### src/rtl/psram_resp_pkg.sv
`default_nettype none
// ============================================================================
// Module      : psram_resp_pkg
// Description : Shared types and constants for the PSRAM QSPI responder:
//               FSM state encoding, command opcodes and address length.
// Revision    : 1.0 - initial release
// ============================================================================
package psram_resp_pkg;

  typedef enum logic [2:0] {
    IDLE  = 3'd0,
    CMD   = 3'd1,
    ADDR  = 3'd2,
    WAIT  = 3'd3,
    RDATA = 3'd4,
    WDATA = 3'd5
  } state_t;

  localparam logic [7:0] CMD_READ      = 8'h03;
  localparam logic [7:0] CMD_WRITE     = 8'h02;
  localparam logic [7:0] CMD_QREAD     = 8'hEB;
  localparam logic [7:0] CMD_QWRITE    = 8'h38;
  localparam logic [7:0] CMD_QPI_ENTER = 8'h35;
  localparam logic [7:0] CMD_QPI_EXIT  = 8'hF5;

  localparam int ADDR_BITS = 24;

endpackage : psram_resp_pkg
`default_nettype wire

### src/rtl/psram_resp_sync.sv
`default_nettype none
// ============================================================================
// Module      : psram_resp_sync
// Description : Two-flop synchronizers for sck, ce_n and io_di, plus
//               single-cycle rise/fall pulses for sck and ce_n in clk.
//               io_di has the same latency as the sck edge pulses, so the
//               data presented with a rise pulse is the data at the sck rise.
// Revision    : 1.0 - initial release
// ============================================================================
module psram_resp_sync
  import psram_resp_pkg::*;
(
  input  logic       clk,
  input  logic       rst,
  input  logic       sck_i,
  input  logic       ce_n_i,
  input  logic [3:0] io_di_i,
  output logic       sck_rise_o,
  output logic       sck_fall_o,
  output logic       ce_rise_o,
  output logic       ce_fall_o,
  output logic [3:0] io_di_o
);

  // Stage [0],[1] synchronize; stage [2] is the history bit for edge detect.
  // All stages reset to 0 so a chip enable held low across reset never
  // looks like a fresh ce_n fall.
  logic [2:0] sck_q;
  logic [2:0] ce_q;
  logic [3:0] io1_q;
  logic [3:0] io2_q;

  // Synchronizer and edge-history shift chains.
  always_ff @(posedge clk) begin
    if (rst) begin
      sck_q <= '0;
      ce_q  <= '0;
      io1_q <= '0;
      io2_q <= '0;
    end else begin
      sck_q <= {sck_q[1:0], sck_i};
      ce_q  <= {ce_q[1:0], ce_n_i};
      io1_q <= io_di_i;
      io2_q <= io1_q;
    end
  end

  assign sck_rise_o = sck_q[1] & ~sck_q[2];
  assign sck_fall_o = ~sck_q[1] & sck_q[2];
  assign ce_rise_o  = ce_q[1] & ~ce_q[2];
  assign ce_fall_o  = ~ce_q[1] & ce_q[2];
  assign io_di_o    = io2_q;

endmodule : psram_resp_sync
`default_nettype wire

### src/rtl/psram_qspi_responder.sv
`default_nettype none
// ============================================================================
// Module      : psram_qspi_responder
// Description : PSRAM-style SPI/QPI serial responder bridging a serial
//               controller onto a simple byte-wide memory port.
//               Commands: 0x03 read, 0x02 write, 0xEB quad read (with
//               dummy cycles), 0x38 quad write, 0x35/0xF5 enter/exit QPI.
//               Optional feature macro: PSRAM_RESP_QPI_EN enables QPI mode
//               and the 0x35/0xF5 commands; without it qpi_mode is tied 0.
//               MEM_AW must not exceed 24.
// Revision    : 1.0 - initial release
// ============================================================================
module psram_qspi_responder
  import psram_resp_pkg::*;
#(
  parameter int MEM_AW      = 16,
  parameter int WAIT_CYCLES = 6
) (
  input  logic              clk,
  input  logic              rst,
  input  logic              sck,
  input  logic              ce_n,
  input  logic [3:0]        io_di,
  output logic [3:0]        io_do,
  output logic [3:0]        io_oe,
  output logic [MEM_AW-1:0] mem_addr,
  output logic              mem_re,
  input  logic [7:0]        mem_rdata,
  output logic              mem_we,
  output logic [7:0]        mem_wdata,
  output logic              qpi_mode
);

  localparam logic [7:0] WAIT_LAST = 8'(WAIT_CYCLES - 1);

  logic       w_sck_rise, w_sck_fall, w_ce_rise, w_ce_fall;
  logic [3:0] w_io;

  psram_resp_sync u_sync (
    .clk        (clk),
    .rst        (rst),
    .sck_i      (sck),
    .ce_n_i     (ce_n),
    .io_di_i    (io_di),
    .sck_rise_o (w_sck_rise),
    .sck_fall_o (w_sck_fall),
    .ce_rise_o  (w_ce_rise),
    .ce_fall_o  (w_ce_fall),
    .io_di_o    (w_io)
  );

  state_t            state_q, state_d;
  logic [7:0]        cnt_q, cnt_d;        // sck rises within the current phase
  logic [23:0]       sh_q, sh_d;          // shared cmd/addr/write-data shifter
  logic [7:0]        tx_q, tx_d;          // read byte being shifted out
  logic              wide_q, wide_d;      // data phase is 4 bits per sck
  logic              is_wr_q, is_wr_d;
  logic              is_eb_q, is_eb_d;
  logic              rd_valid_q, rd_valid_d;  // mem_rdata valid this cycle
  logic              mem_re_q, mem_re_d;
  logic              mem_we_q, mem_we_d;
  logic [7:0]        mem_wdata_q, mem_wdata_d;
  logic [MEM_AW-1:0] mem_addr_q, mem_addr_d;
  logic [3:0]        io_do_q, io_do_d;
  logic [3:0]        io_oe_q, io_oe_d;
  logic              qpi_q;

`ifdef PSRAM_RESP_QPI_EN
  logic qpi_d;

  // QPI mode flag, changed only by the enter/exit commands.
  always_ff @(posedge clk) begin
    if (rst) qpi_q <= 1'b0;
    else     qpi_q <= qpi_d;
  end
`else
  assign qpi_q = 1'b0;
`endif

  // Command and address width follow the bus mode; write data width follows
  // the decoded command (quad commands always move nibbles).
  logic        w_wide;
  logic [23:0] w_sh;
  logic [7:0]  w_src;
  logic        w_unused_bits;

  assign w_wide = (state_q == WDATA) ? wide_q : qpi_q;
  assign w_sh   = w_wide ? {sh_q[19:0], w_io} : {sh_q[22:0], w_io[0]};
  // Freshly returned memory data bypasses tx_q so a fall in the same cycle
  // as the load still sends the new byte's first bits.
  assign w_src  = rd_valid_q ? mem_rdata : tx_q;
  assign w_unused_bits = ^{sh_q[23], w_sh};

  // Next-state and datapath decode; defaults first, ce_n rise has priority.
  always_comb begin
    state_d     = state_q;
    cnt_d       = cnt_q;
    sh_d        = sh_q;
    tx_d        = tx_q;
    wide_d      = wide_q;
    is_wr_d     = is_wr_q;
    is_eb_d     = is_eb_q;
    rd_valid_d  = mem_re_q;
    mem_re_d    = 1'b0;
    mem_we_d    = 1'b0;
    mem_wdata_d = mem_wdata_q;
    mem_addr_d  = mem_addr_q;
    io_do_d     = io_do_q;
    io_oe_d     = io_oe_q;
`ifdef PSRAM_RESP_QPI_EN
    qpi_d       = qpi_q;
`endif

    // Address advances the cycle after each memory access (wraps naturally).
    if (mem_re_q || mem_we_q) mem_addr_d = mem_addr_q + MEM_AW'(1);
    if (rd_valid_q)           tx_d       = mem_rdata;

    if (w_ce_rise) begin
      state_d = IDLE;
      cnt_d   = '0;
      io_oe_d = '0;
    end else begin
      unique case (state_q)
        IDLE: begin
          if (w_ce_fall) begin
            state_d = CMD;
            cnt_d   = '0;
            sh_d    = '0;
          end
        end

        CMD: begin
          if (w_sck_rise) begin
            sh_d  = w_sh;
            cnt_d = cnt_q + 8'd1;
            if (cnt_q == (qpi_q ? 8'd1 : 8'd7)) begin
              cnt_d   = '0;
              is_wr_d = 1'b0;
              is_eb_d = 1'b0;
              wide_d  = qpi_q;
              case (w_sh[7:0])
                CMD_READ:   state_d = ADDR;
                CMD_WRITE: begin
                  state_d = ADDR;
                  is_wr_d = 1'b1;
                end
                CMD_QREAD: begin
                  state_d = ADDR;
                  is_eb_d = 1'b1;
                  wide_d  = 1'b1;
                end
                CMD_QWRITE: begin
                  state_d = ADDR;
                  is_wr_d = 1'b1;
                  wide_d  = 1'b1;
                end
`ifdef PSRAM_RESP_QPI_EN
                CMD_QPI_ENTER: begin
                  state_d = IDLE;
                  qpi_d   = 1'b1;
                end
                CMD_QPI_EXIT: begin
                  state_d = IDLE;
                  qpi_d   = 1'b0;
                end
`endif
                // Unknown opcode: park silently until ce_n rises.
                default:    state_d = IDLE;
              endcase
            end
          end
        end

        ADDR: begin
          if (w_sck_rise) begin
            sh_d  = w_sh;
            cnt_d = cnt_q + 8'd1;
            if (cnt_q == (qpi_q ? 8'd5 : 8'd23)) begin
              cnt_d      = '0;
              mem_addr_d = w_sh[MEM_AW-1:0];
              if (is_eb_q && (WAIT_CYCLES != 0)) begin
                state_d = WAIT;
              end else if (is_wr_q) begin
                state_d = WDATA;
              end else begin
                state_d  = RDATA;
                mem_re_d = 1'b1;
              end
            end
          end
        end

        WAIT: begin
          if (w_sck_rise) begin
            cnt_d = cnt_q + 8'd1;
            if (cnt_q == WAIT_LAST) begin
              cnt_d    = '0;
              state_d  = RDATA;
              mem_re_d = 1'b1;
            end
          end
        end

        RDATA: begin
          if (w_sck_fall) begin
            if (wide_q) begin
              io_oe_d = 4'hF;
              io_do_d = w_src[7:4];
              tx_d    = {w_src[3:0], 4'h0};
            end else begin
              io_oe_d = 4'b0010;
              io_do_d = {2'b00, w_src[7], 1'b0};
              tx_d    = {w_src[6:0], 1'b0};
            end
          end else if (w_sck_rise) begin
            cnt_d = cnt_q + 8'd1;
            // Final rise of a byte: fetch the next one ahead of the next fall.
            if (cnt_q == (wide_q ? 8'd1 : 8'd7)) begin
              cnt_d    = '0;
              mem_re_d = 1'b1;
            end
          end
        end

        WDATA: begin
          if (w_sck_rise) begin
            sh_d  = w_sh;
            cnt_d = cnt_q + 8'd1;
            if (cnt_q == (wide_q ? 8'd1 : 8'd7)) begin
              cnt_d       = '0;
              mem_we_d    = 1'b1;
              mem_wdata_d = w_sh[7:0];
            end
          end
        end

        default: state_d = IDLE;
      endcase
    end
  end

  // State and datapath registers.
  always_ff @(posedge clk) begin
    if (rst) begin
      state_q     <= IDLE;
      cnt_q       <= '0;
      sh_q        <= '0;
      tx_q        <= '0;
      wide_q      <= 1'b0;
      is_wr_q     <= 1'b0;
      is_eb_q     <= 1'b0;
      rd_valid_q  <= 1'b0;
      mem_re_q    <= 1'b0;
      mem_we_q    <= 1'b0;
      mem_wdata_q <= '0;
      mem_addr_q  <= '0;
      io_do_q     <= '0;
      io_oe_q     <= '0;
    end else begin
      state_q     <= state_d;
      cnt_q       <= cnt_d;
      sh_q        <= sh_d;
      tx_q        <= tx_d;
      wide_q      <= wide_d;
      is_wr_q     <= is_wr_d;
      is_eb_q     <= is_eb_d;
      rd_valid_q  <= rd_valid_d;
      mem_re_q    <= mem_re_d;
      mem_we_q    <= mem_we_d;
      mem_wdata_q <= mem_wdata_d;
      mem_addr_q  <= mem_addr_d;
      io_do_q     <= io_do_d;
      io_oe_q     <= io_oe_d;
    end
  end

  assign io_do     = io_do_q;
  assign io_oe     = io_oe_q;
  assign mem_addr  = mem_addr_q;
  assign mem_re    = mem_re_q;
  assign mem_we    = mem_we_q;
  assign mem_wdata = mem_wdata_q;
  assign qpi_mode  = qpi_q;

endmodule : psram_qspi_responder
`default_nettype wire
### config.mk
export PLATFORM = ihp-sg13g2
export DESIGN_NAME = psram_qspi_responder
export DESIGN_NICKNAME = d
export VERILOG_FILES = /design/src/rtl/psram_resp_pkg.sv /design/src/rtl/psram_resp_sync.sv /design/src/rtl/psram_qspi_responder.sv
export SDC_FILE = /design/constraint.sdc
export NUM_CORES = 1
export LEC_CHECK = 0
export ABC_AREA = 1
export BUFFER_PORTS_ARGS = -buffer_cell sg13g2_buf_2
export CAP_MARGIN = 20
export CELL_PAD_IN_SITES_DETAIL_PLACEMENT = 1
export CELL_PAD_IN_SITES_GLOBAL_PLACEMENT = 1
export CORE_MARGIN = 20
export CORE_UTILIZATION = 42
export CTS_CLUSTER_DIAMETER = 30
export DETAILED_ROUTE_END_ITERATION = 16
export GPL_TIMING_DRIVEN = 0
export MAX_ROUTING_LAYER = Metal4
export PLACE_DENSITY_LB_ADDON = 0.1
export SETUP_SLACK_MARGIN = 0.02
export SKIP_CTS_REPAIR_TIMING = 1
export SLEW_MARGIN = 25
export SYNTH_ARGS = -nofsm -noshare
export SYNTH_HDL_FRONTEND = slang
export SYNTH_HIERARCHICAL = 1
export SYNTH_SLANG_ARGS = --single-unit
### constraint.sdc
create_clock -name clk -period 1.34 [get_ports clk]
set_input_delay 0.402 -clock clk [delete_from_list [all_inputs] [get_ports clk]]
set_output_delay 0.402 -clock clk [all_outputs]
set_load 0.1 [all_outputs]
==> summary by stage, run 1 <==
STA
For the pin with the worst max-slew slack, the measured transition is 263 ps. The max-fanout violation count was 1. After routing, the total negative slack on setup checks comes to -8200 ps. Counting I/O delays and the setup requirement, the final critical path takes 1760 ps.

Dividing the final minimum period by the clock period gives 1.31. The count of endpoints failing hold in the final timing report came to 0. The achievable frequency is 569 MHz. The number of slew-limit violations in the final report came to 0. In this run the tightest slew margin relative to its limit is 0.895. The final count of negative-setup-slack endpoints is 53. The worst clock skew on the final layout is 11.8 ps. Setup repair after global routing could not meet its margin everywhere.

Across all setup checks in the final design, the least slack found is -418 ps.

Floorplanning
For this configuration, the core starts out at a cell density of 0.440. Pin placement for this block handled 51 I/O pins. The flow inserted 0 tap cells. The core footprint is 18,200 um^2.

The height of the die is 178 um. The chip width is 178 um. The floorplan has 35 rows.

The floorplan step defined a die boundary enclosing 31,700 um^2.

Detailed routing
The number of remaining DRC errors is 0. In this run, the number of DRC markers left after iteration 0 of detailed routing was 171. The number of iterations in the first detailed-routing pass is 6. The mean number of vias per cell is 5.38. The number of nets with antenna violations after detailed routing is 0. The routed layout has 4,367 vias.

The detail-routed net length per standard cell is 24.5 um. The total wire length is 19.9 mm.

Placement
Routability-driven placement finished with a final weighted congestion of 0.580. The total of buffers placed on input and output ports is 49. The total instance count after detailed placement is 701. The HPWL after detailed placement is 13.1 mm.

Global route
Entering global routing, the biggest net connects 17 pins. The number of antenna violations at the first check in global routing was 0. The total grt overflow is 0. The number of global-route vias before repair is 4,248. For this run, the total global-route usage over all layers was measured as 0.101. The first global-routing pass estimated 26.3 mm of wire.

Setup path
The worst setup path is captured at a register. The category of the critical setup timing path is reg -> reg. Along the worst path, the maximum fanout reaches 8.

The worst setup path is launched from a register. Data on the critical path is required at its endpoint by 1550 ps. Data on the critical path arrives at its endpoint at 1970 ps.

Synthesis
The share of the Yosys chip area taken by registers is 0.513. The area of the mapped netlist is 8020 um^2. The instance count of the mapped netlist is 549. The number of warnings printed during yosys synthesis is 4. Of all cell types, the one taking the most synthesized area is dfrbpq_1. In this run the mean area of a mapped cell was 14.6 um^2. The share of synthesized area in the top cell type comes to 0.513. The total of flip-flops plus latches after synthesis is 84. By area the synthesized netlist is led by dfrbpq_1 (51%), a21oi_1 (7.5%), o21ai_1 (6.6%). Counting distinct cell types in the post-synthesis netlist gives 31.

Power and ir drop
For this design the static power due to leakage is 420 nW. Power comes to 5.90 mW. IR analysis of the VDD net gives a maximum drop of 10,500 uV.

The ratio of total power to cell area is 533 nW/um^2.

Layout
At the end of the flow, the number of nets in the layout was 818. The sequential standard cell area is 4140 um^2. The growth of design area from synthesis to finish is 37.9%. The share of cells above drive strength 1 is 0.262.

The commonest non-fill, non-tap cell in the layout is buf_1. The non-filler instance count after layout is 812. The library cells used most frequently in the layout, excluding fill and tap cells, are buf_1 (87), tiehi (84), inv_1 (81), dfrbpq_1 (68), buf_2 (67). The number of antenna diodes in the final layout is 0. The multi-input combinational cells in the finished layout cover a total of 3380 um^2. The number of inserted filler cells in the final layout is 1,276.

Hold path
The worst hold path belongs to the class in -> reg.

Status
The checks that failed: max-fanout violations, negative setup slack. The flow ran to the end, but the final reports show violations.

Clocking
The number of H-tree levels is 4. Counting the buffers created by CTS gives 17. The latest clock arrival within the worst-skew pair is 350 ps. The tree is rooted in a buf_4. The CTS sink count is 84. TritonCTS built the clock tree. The maximum buffer depth of the clock tree is 2. Clock-pin slew was measured on the worst setup and hold paths at 40 ps.

Flow run
The total of max-cap violations is 0.
## area by class of cell
cell class	instances	share of cell area
multi-input combinational	346	0.305
clock buffer	17	0.0354
sequential	84	0.375
clock inverter	12	0.00591
buffer	23	0.0323
tie	85	0.0558
inverter	91	0.0491
timing repair buffer	154	0.141
## metrics by stage
step | hold WS, ps | area (um^2) | setup WS, ps | util
2_1_floorplan | 236 | 8660 | -324 | -
3_3_place_gp | 240 | 9100 | -466 | 0.499
3_5_place_dp | 248 | 9250 | -608 | 0.508
4_1_cts | 186 | 9710 | -630 | 0.533
5_1_grt | 163 | 11100 | -495 | 0.607
6_report | 200 | 11100 | -418 | 0.607
## synthesized netlist by cell type
library cell	number
nor2_2	14
nand3_1	9
dfrbpq_1	84
xnor2_1	10
nand2_1	55
tielo	1
inv_4	1
nor2_1	66
a21oi_1	66
buf_4	1
nand4_1	4
buf_2	4
nand2b_1	11
nor3_2	3
a221oi_1	2
inv_2	1
a21oi_2	1
o21ai_1	58
inv_1	89
mux2_1	6
nor3_1	13
nor2b_1	7
nand2_2	1
buf_1	19
a21o_1	3
nor4_1	4
buf_16	1
tiehi	2
a22oi_1	11
and3_1	1
and2_1	1
## logic make-up (layout without fill, tap and decap cells)
logic type | after synthesis | after routing | synth area share
other | 3 | 85 | 0.00272
AND/OR/NAND/NOR | 189 | 189 | 0.195
AO/OA/AOI/OAI | 141 | 141 | 0.165
multiplexers | 6 | 6 | 0.0136
XOR/XNOR | 10 | 10 | 0.0181
buffers and inverters | 116 | 297 | 0.0919
flip-flops | 84 | 84 | 0.513
## where the power goes
| part | internal (mW) | switching [mW] | total [mW] |
|---|---|---|---|
| Clock | 0.928 | 0.698 | 1.63 |
| Combinational | 0.320 | 0.475 | 0.794 |
| Sequential | 3.45 | 0.0221 | 3.47 |
| Total | 4.70 | 1.20 | 5.90 |
## state kept, by name (all words and copies together), names as in the netlist, 4 cells and up
| register | flops |
|---|---|
| cnt_q | 8 |
| io_do | 4 |
| mem_addr | 16 |
| mem_wdata | 8 |
| sh_q | 15 |
| tx_q | 8 |
| u_sync/io1_q | 4 |
| u_sync/io_di_o | 4 |
## final timing paths
path,start,slack (ps),cells after the start,endpoint
worst max-delay path,state_q[1]$_SDFFE_PP0P_,-420,12,state_q[1]$_SDFFE_PP0P_
worst min-delay path,io_di[3],200,3,u_sync/io1_q[3]$_SDFF_PP0_
worst max register to register,state_q[1]$_SDFFE_PP0P_,-420,12,state_q[1]$_SDFFE_PP0P_
worst min register to register,u_sync/io1_q[3]$_SDFF_PP0_,250,2,u_sync/io_di_o[3]$_SDFF_PP0_
## per-layer routing
metal / routed length (um) / share of wire / track usage / vias to the layer above
Metal5: 0 / 0 / - / -
Metal4: 218 / 0.011 / 0 / 0
Metal3: 8560 / 0.43 / 0.121 / 52
Metal2: 11100 / 0.56 / 0.175 / 2045
Metal1: - / - / - / 2270
## critical path, stage by stage, from the launching register on
cell	delay (ps)
dfrbpq_2	190
buf_8	80
nor2_2	100
nand3_1	120
buf_2	120
buf_8	90
o21ai_1	170
nand2_1	150
nor3_1	120
nand4_1	200
nand2_2	90
o21ai_1	90
a21oi_1	110
Power figures use the tool's default switching activity.
==> run 2: changes to the inputs <==
--- a/config.mk
+++ b/config.mk
@@ -5,13 +5,12 @@
 export SDC_FILE = /design/constraint.sdc
 export NUM_CORES = 1
 export LEC_CHECK = 0
-export ABC_AREA = 1
 export BUFFER_PORTS_ARGS = -buffer_cell sg13g2_buf_2
 export CAP_MARGIN = 20
 export CELL_PAD_IN_SITES_DETAIL_PLACEMENT = 1
 export CELL_PAD_IN_SITES_GLOBAL_PLACEMENT = 1
 export CORE_MARGIN = 20
-export CORE_UTILIZATION = 42
+export CORE_UTILIZATION = 43
 export CTS_CLUSTER_DIAMETER = 30
 export DETAILED_ROUTE_END_ITERATION = 16
 export GPL_TIMING_DRIVEN = 0
==> run 2 against run 1 <==
Net effect: the run still ends with max-fanout violations, negative setup slack unresolved; register-to-register slack better by 170 ps; cell count down 5.0%; setup slack better by 170 ps; largest cell class unchanged; largest power group unchanged.
==> summary by stage, run 2 <==
Setup path
The cell depth of the worst flop-to-flop path is 13. The register-to-register setup slack is -240 ps. In this run the critical register-to-register path is launched from cnt_q[1]$_SDFFE_PP0P_. The critical path in this run is classified as reg -> reg. The worst setup path is captured at a register. The kind of start point of the critical path is a register. Along the worst path, the maximum fanout reaches 8. The number of buffers and inverters on the critical path is 9. Among all stages on the critical path, the largest delay is contributed by or4_1.

The number of cells on the critical path is 13. In this run the critical register-to-register path is captured at mem_addr[4]$_SDFF_PP0_. The critical path data required time is 1500 ps. The library cell appearing most often on the critical path is buf_16.

On the critical path the largest part of the delay comes from buffers and inverters. Traced cell by cell, the critical path runs through buf_8 -> and3_1 -> buf_8 -> nand3_1 -> buf_4 -> or4_1 -> buf_8 -> buf_16 -> buf_16 -> buf_16 -> buf_16 -> buf_1 -> a21oi_1. The largest incremental delay on the critical path is 210 ps. Data on the critical path arrives at its endpoint at 1750 ps.

Power and ir drop
The leakage power is 452 nW. Power spread over the standard cell area amounts to 533 nW/um^2. IR analysis of the VDD net gives a maximum drop of 15,400 uV. The total design power is 6.33 mW.

STA
Summed over all failing endpoints, the final setup total negative slack is -3980 ps. The slew at the pin closest to its max-slew limit is 361 ps. The number of slew-limit violations in the final report was 0. The max-fanout violation count is 1. After layout, the worst setup slack is -245 ps. The worst pin sits at a relative slew slack of 0.856. The final count of negative-setup-slack endpoints is 31. The worst slack on hold paths is 259 ps. For this run, the top clock speed supported by timing is 631 MHz. Setup repair after global routing could not meet its margin everywhere. Clock skew on the completed layout was measured at 3.58 ps. The count of endpoints failing hold in the final timing report is 0. Dividing the final minimum period by the clock period gives 1.18. For the finished layout, the period the worst path requires is 1580 ps.

Status
The checks that failed: max-fanout violations, negative setup slack. The flow ran to the end, but the final reports show violations.

Hold path
The cell depth of the worst hold path is 2. For hold timing, the worst endpoint is u_sync/io1_q[3]$_SDFF_PP0_. The origin of the worst min-delay path is io_di[3]. The classification of the worst-slack hold path is in -> reg.

Synthesis
The count of different cell masters after synthesis is 35. Yosys printed 4 warnings. Ranked by instance count, the synthesized netlist is headed by dfrbpq_1 (84), nor2_1 (76), nand2_1 (33).

By instance count, the leading cell after synthesis is dfrbpq_1. By area the synthesized netlist is led by dfrbpq_1 (48%), nor2_1 (6.5%), mux2_1 (5.7%). After synthesis the cells add up to 8520 um^2.

The mean post-synth cell area is 16.5 um^2. The most area-hungry cell type in the Yosys netlist is dfrbpq_1. The instance count of the mapped netlist is 515. Synthesis inferred 84 register bits.

The register area share after synthesis is 0.483. The top cell type's share of synthesized area is 0.483. The flip-flop cell with the highest count after synthesis is dfrbpq_1.

Clocking
After clock tree synthesis, the clock-pin slew on the worst setup and hold paths is 30 ps. The CTS sink count is 84. The maximum buffer depth of the clock tree is 2. The CTS tree is done.

The latest clock arrival within the worst-skew pair is 300 ps. CTS built an H-tree with a depth of 4. The number of buffers created by CTS is 17. The root buffer cell is buf_8.

Global route
For this run, global-route usage on Metal4 was measured as 0. The number of antenna violations at the first check in global routing is 0. For this run, the total global-route usage over all layers was measured as 0.106. The total grt overflow is 0. The layer with the highest usage after global routing is Metal2. The first global-routing pass estimated 28.7 mm of wire. The pin count of the biggest net entering global routing is 17. The Metal2 layer usage reported by global route is 0.200. In the global route stage, Metal3 resource usage came out at 0.114. The number of global-route vias before repair is 4,322.

Detailed routing
The first detailed-routing pass took 4 iterations. In this run, the number of DRC markers left after iteration 0 of detailed routing was 209. The total wire length is 20.6 mm.

After detailed routing, the number of remaining DRC violations is 0. The detail-routed net length per standard cell is 26.7 um. Detailed routing inserted a total of 4,336 vias.

Dividing the detail-routed via count by the number of cells gives 5.62. In this run the remaining antenna-violating nets after routing total 0.

Flow run
The total of max-cap violations is 0.

Layout
From synthesis to final layout, the design area changed by 39.3%. In the final layout, the share of cells above drive strength 1 is 0.256. The number of inserted filler cells in the final layout is 1,264. The repair_antennas step left the layout with diodes totalling 0. The sequential standard cell area is 4150 um^2.

Leaving out fill and tap cells, the most frequent cell in the layout is buf_1. In the layout the commonest cells are buf_1 (86), tiehi (84), dfrbpq_1 (67), nor2_1 (61), buf_2 (61). The flip-flop count of the largest register after layout is 16.

In the final layout, the multi-input gates occupy 3990 um^2. At the end of the flow, the number of nets in the layout was 774.

Floorplanning
Across the placement rows, the number of tap cells is 0. 51 I/O pins were placed. The floorplan step set the die width to 181 um.

From bottom edge to top edge, the die measures 181 um. The die area is 32,700 um^2. The core footprint is 19,100 um^2. For this configuration, the core starts out at a cell density of 0.447.

The floorplan has 36 rows.

Placement
The final weighted congestion of routability-driven global placement is 0.625. In this run the tool buffered the top-level ports with 49 buffer cells. The HPWL after detailed placement is 14.1 mm.
## run 2: layout make-up
class / instances / area share
Multi-Input combinational cell: 375 / 0.336
Timing Repair Buffer: 145 / 0.132
Clock buffer: 20 / 0.0650
Tie cell: 85 / 0.0520
Inverter: 8 / 0.00367
Buffer: 42 / 0.0564
Clock inverter: 12 / 0.00550
Sequential cell: 84 / 0.349
## run 2: how the worst max path moves through the flow
stage,startpoint,endpoint
after detailed placement,cnt_q[1]$_SDFFE_PP0P_,mem_addr[11]$_SDFF_PP0_
after CTS,cnt_q[1]$_SDFFE_PP0P_,mem_addr[11]$_SDFF_PP0_
after global routing,cnt_q[1]$_SDFFE_PP0P_,mem_addr[11]$_SDFF_PP0_
final,cnt_q[1]$_SDFFE_PP0P_,mem_addr[4]$_SDFF_PP0_
after global placement,cnt_q[1]$_SDFFE_PP0P_,mem_addr[11]$_SDFF_PP0_
after floorplan,mem_addr[2]$_SDFF_PP0_,mem_addr[12]$_SDFF_PP0_
## run 2: where the power goes
group	internal, mW	total, mW	switching, mW
logic	0.0887	0.217	0.128
registers	3.42	3.43	0.00665
clock network	1.84	2.69	0.848
total	5.35	6.33	0.983
## run 2: kinds of logic (layout without fill, tap and decap cells)
family          count (synthesis)  after routing  synth area share
flops                          84             84             0.483
other cells                     3             85           0.00256
mux                            27             27            0.0575
simple gates                  249            249             0.262
xor+xnor                       16             16            0.0273
buf+inv                        53            227            0.0701
compound gates                 83             83            0.0979
## run 2: per-layer routing
| metal | wire [um] | part of all wire |
|---|---|---|
| Metal5 | 0 | 0 |
| Metal3 | 7950 | 0.39 |
| Metal4 | 800 | 0.039 |
| Metal2 | 11800 | 0.57 |
## run 2: through the flow
| step | cell area (um^2) | setup slack (ps) | cells | utilization |
|---|---|---|---|---|
| floorplan | 9150 | -14.5 | 597 | - |
| global placement | 9600 | -146 | 646 | 0.503 |
| finish | 11900 | -245 | 771 | 0.622 |
| detailed placement | 9780 | -557 | 671 | 0.513 |
| global route | 11900 | -338 | 771 | 0.622 |
| CTS | 10600 | -574 | 703 | 0.557 |
==> run 3: changes to the inputs <==
--- a/config.mk
+++ b/config.mk
@@ -18,6 +18,7 @@
 export PLACE_DENSITY_LB_ADDON = 0.1
 export SETUP_SLACK_MARGIN = 0.02
 export SKIP_CTS_REPAIR_TIMING = 1
+export SKIP_LAST_GASP = 1
 export SLEW_MARGIN = 25
 export SYNTH_ARGS = -nofsm -noshare
 export SYNTH_HDL_FRONTEND = slang
==> run 3 against run 2 <==
Net effect: the run still ends with max-fanout violations, negative setup slack unresolved; highest routed layer unchanged; largest cell class unchanged; core utilization down 0.14 points; flip-flop and latch count unchanged; worst hold slack about the same; critical path type unchanged; combinational power about the same; clock-buffer cell count unchanged; critical path depth unchanged; via count up 0.35%.
==> summary by stage, run 3 (same netlist as run 2, synthesis figures left out) <==
Status
The flow ran to the end, but the final reports show violations. The final reports fail on max-fanout violations, negative setup slack.

STA
Setup repair after global routing could not meet its margin everywhere. For the finished layout, the period the worst path requires is 1580 ps. Across all setup checks in the final design, the least slack found is -242 ps. Summed over all failing endpoints, the final setup total negative slack is -4280 ps. The period utilization is 1.18. The worst pin sits at a relative slew slack of 0.856.

The final count of negative-setup-slack endpoints is 33. On the final layout, the worst clock skew is 2.95 ps. On the final layout, the worst hold slack is 260 ps. The max-fanout violation count is 1. The number of slew-limit violations in the final report came to 0. The achievable frequency is 632 MHz.

The count of endpoints failing hold in the final timing report is 0. The slew at the pin closest to its max-slew limit is 361 ps.

Detailed routing
The highest routed metal layer is Metal4. For this block, the initial DRC count from the detailed router was 192. For this block, the via count after detailed routing is 4,351. The routed length on Metal4 is 478 um. Dividing the detail-routed via count by the number of cells gives 5.64. The number of nets with antenna violations after detailed routing is 0. The Metal2 layer wirelength in the final routing is 12.1 mm. The first detailed-routing pass took 4 iterations.

For this run, design rule violations remaining after detail routing come to 0. The detail-routed net length per standard cell is 26.7 um. The Metal3 wire length is 7.97 mm. The total wire length is 20.6 mm.

Clocking
The root buffer cell is buf_8. The number of H-tree levels is 4. The CTS sink count is 84. TritonCTS built the clock tree. The latest clock arrival within the worst-skew pair is 300 ps. Clock-pin slew was measured on the worst setup and hold paths at 30 ps. The clock passes through at most 2 buffers. The number of buffers created by CTS is 17.

Global route
The number of global-route vias before repair is 4,322. Entering global routing, the biggest net connects 17 pins. The first global-routing pass estimated 28.7 mm of wire. For this run, the total global-route usage over all layers was measured as 0.106.

The number of antenna violations at the first check in global routing is 0. After global routing the overflow that remains totals 0.

Setup path
The critical path capture point type is a register. The worst setup path is of the reg -> reg kind. The reg-to-reg critical path startpoint is cnt_q[1]$_SDFFE_PP0P_.

In this run the worst path has a maximum fanout of 8. The register-to-register setup slack is -240 ps. The cell depth of the worst flop-to-flop path is 13. In this run the critical register-to-register path is captured at mem_addr[4]$_SDFF_PP0_.

The endpoint arrival time on the critical path is 1750 ps. The worst setup path is launched from a register. STA puts the critical path data required time at 1510 ps.

Power and ir drop
The net switching component of the power is 0.988 mW. The total design power is 6.33 mW. The ratio of total power to cell area is 535 nW/um^2. The sequential fraction of design power is 0.541. Cell internal power was estimated by the tool at 5.34 mW. Of the total power, the share spent switching nets is 0.156. The largest voltage drop on the vdd net is 10,400 uV. The share of total power dissipated in combinational logic is 0.034. The share of total power dissipated in the clock network is 0.425.

The leakage power is 452 nW.

Layout
The sequential standard cell area is 4150 um^2. The register with the most flip-flops in the layout has 16 of them. The net count of the finished layout is 774. At the end of the flow the core is filled with cells to 0.621. The count of cells in the finished layout, fillers not included, comes to 771. The number of antenna repair diodes is 0. Leaving out fill and tap cells, the most frequent cells in the layout are buf_1 (87), tiehi (84), dfrbpq_1 (67), nor2_1 (64), buf_2 (61). The filler cells instantiated in the layout total 1,272. The commonest non-fill, non-tap cell in the layout is buf_1. In the final layout, the share of cells above drive strength 1 is 0.250. The area of the multi-input gates is 3980 um^2. The cell area after layout is 11,800 um^2. The growth of design area from synthesis to finish is 39.0%.

Hold path
The cell depth of the worst hold path is 2. The hold path endpoint is u_sync/io1_q[3]$_SDFF_PP0_. The startpoint identified for the worst hold timing path is io_di[3]. The worst hold path belongs to the class in -> reg.

Floorplanning
51 I/O pins were placed. The floorplan has 36 rows. The die area is 32,700 um^2. The initial core utilization is 0.447.

The flow inserted 0 tap cells. From bottom edge to top edge, the die measures 181 um. The chip width is 181 um. The core footprint is 19,100 um^2.

Placement
The total of buffers placed on input and output ports is 49. The final weighted congestion of routability-driven global placement is 0.625. Once placement finished, the instance area stood at 9780 um^2. OpenSTA, run right after detailed placement, puts the worst setup slack at -557 ps. The HPWL after detailed placement is 14.1 mm. In this run, placement finished with an instance count of 671.

Flow run
The tool flagged a number of max-cap violations equal to 0.
run 3: cell types whose count changed in the layout (fill, tap and decap cells not counted):
| cell | change |
|---|---|
| nor2_1 | +3 |
| buf_1 | +1 |
| buf_8 | -1 |
| nor2_2 | -3 |
run 3: worst max path at each step:
stage                                 startpoint                       to  slack, ps  cells past startpoint
after floorplan           mem_addr[2]$_SDFF_PP0_  mem_addr[12]$_SDFF_PP0_        -10                      7
after global placement     cnt_q[1]$_SDFFE_PP0P_  mem_addr[11]$_SDFF_PP0_       -150                     11
after detailed placement   cnt_q[1]$_SDFFE_PP0P_  mem_addr[11]$_SDFF_PP0_       -560                     13
after CTS                  cnt_q[1]$_SDFFE_PP0P_  mem_addr[11]$_SDFF_PP0_       -570                     13
after global routing       cnt_q[1]$_SDFFE_PP0P_  mem_addr[11]$_SDFF_PP0_       -340                     13
final                      cnt_q[1]$_SDFFE_PP0P_   mem_addr[4]$_SDFF_PP0_       -240                     13
run 3: cell type report:
class,instances,share of cell area
multi-input cells,375,0.336
inverters,8,0.00368
plain buffers,42,0.0565
tie cells,85,0.0521
clock buffers,20,0.0651
flip-flops and latches,84,0.350
clock inverters,12,0.00551
repair buffers,145,0.131
run 3: power groups by stage:
stage	Sequential, mW	Clock (mW)	Combinational [mW]
2_1_floorplan	3.45	0	0.115
3_3_place_gp	3.45	0	0.158
3_5_place_dp	3.45	0	0.169
4_1_cts	3.42	2.73	0.169
5_1_grt	3.42	2.85	0.237
6_report	3.43	2.69	0.216
run 3: routing by layer:
layer,vias up,global-route usage
Metal1,2240,-
Metal2,2022,0.200
Metal3,89,0.114
Metal4,0,0
Metal5,-,-
run 3: worst max-delay path, cell delays in order, from the launching register on:
cell      delay (ps)
dfrbpq_1         190
buf_8             80
and3_1           140
buf_8             80
nand3_1           90
buf_4            120
or4_1            210
buf_8            110
buf_16            70
buf_16            70
buf_16            70
buf_16            70
buf_1             80
a21oi_1           80
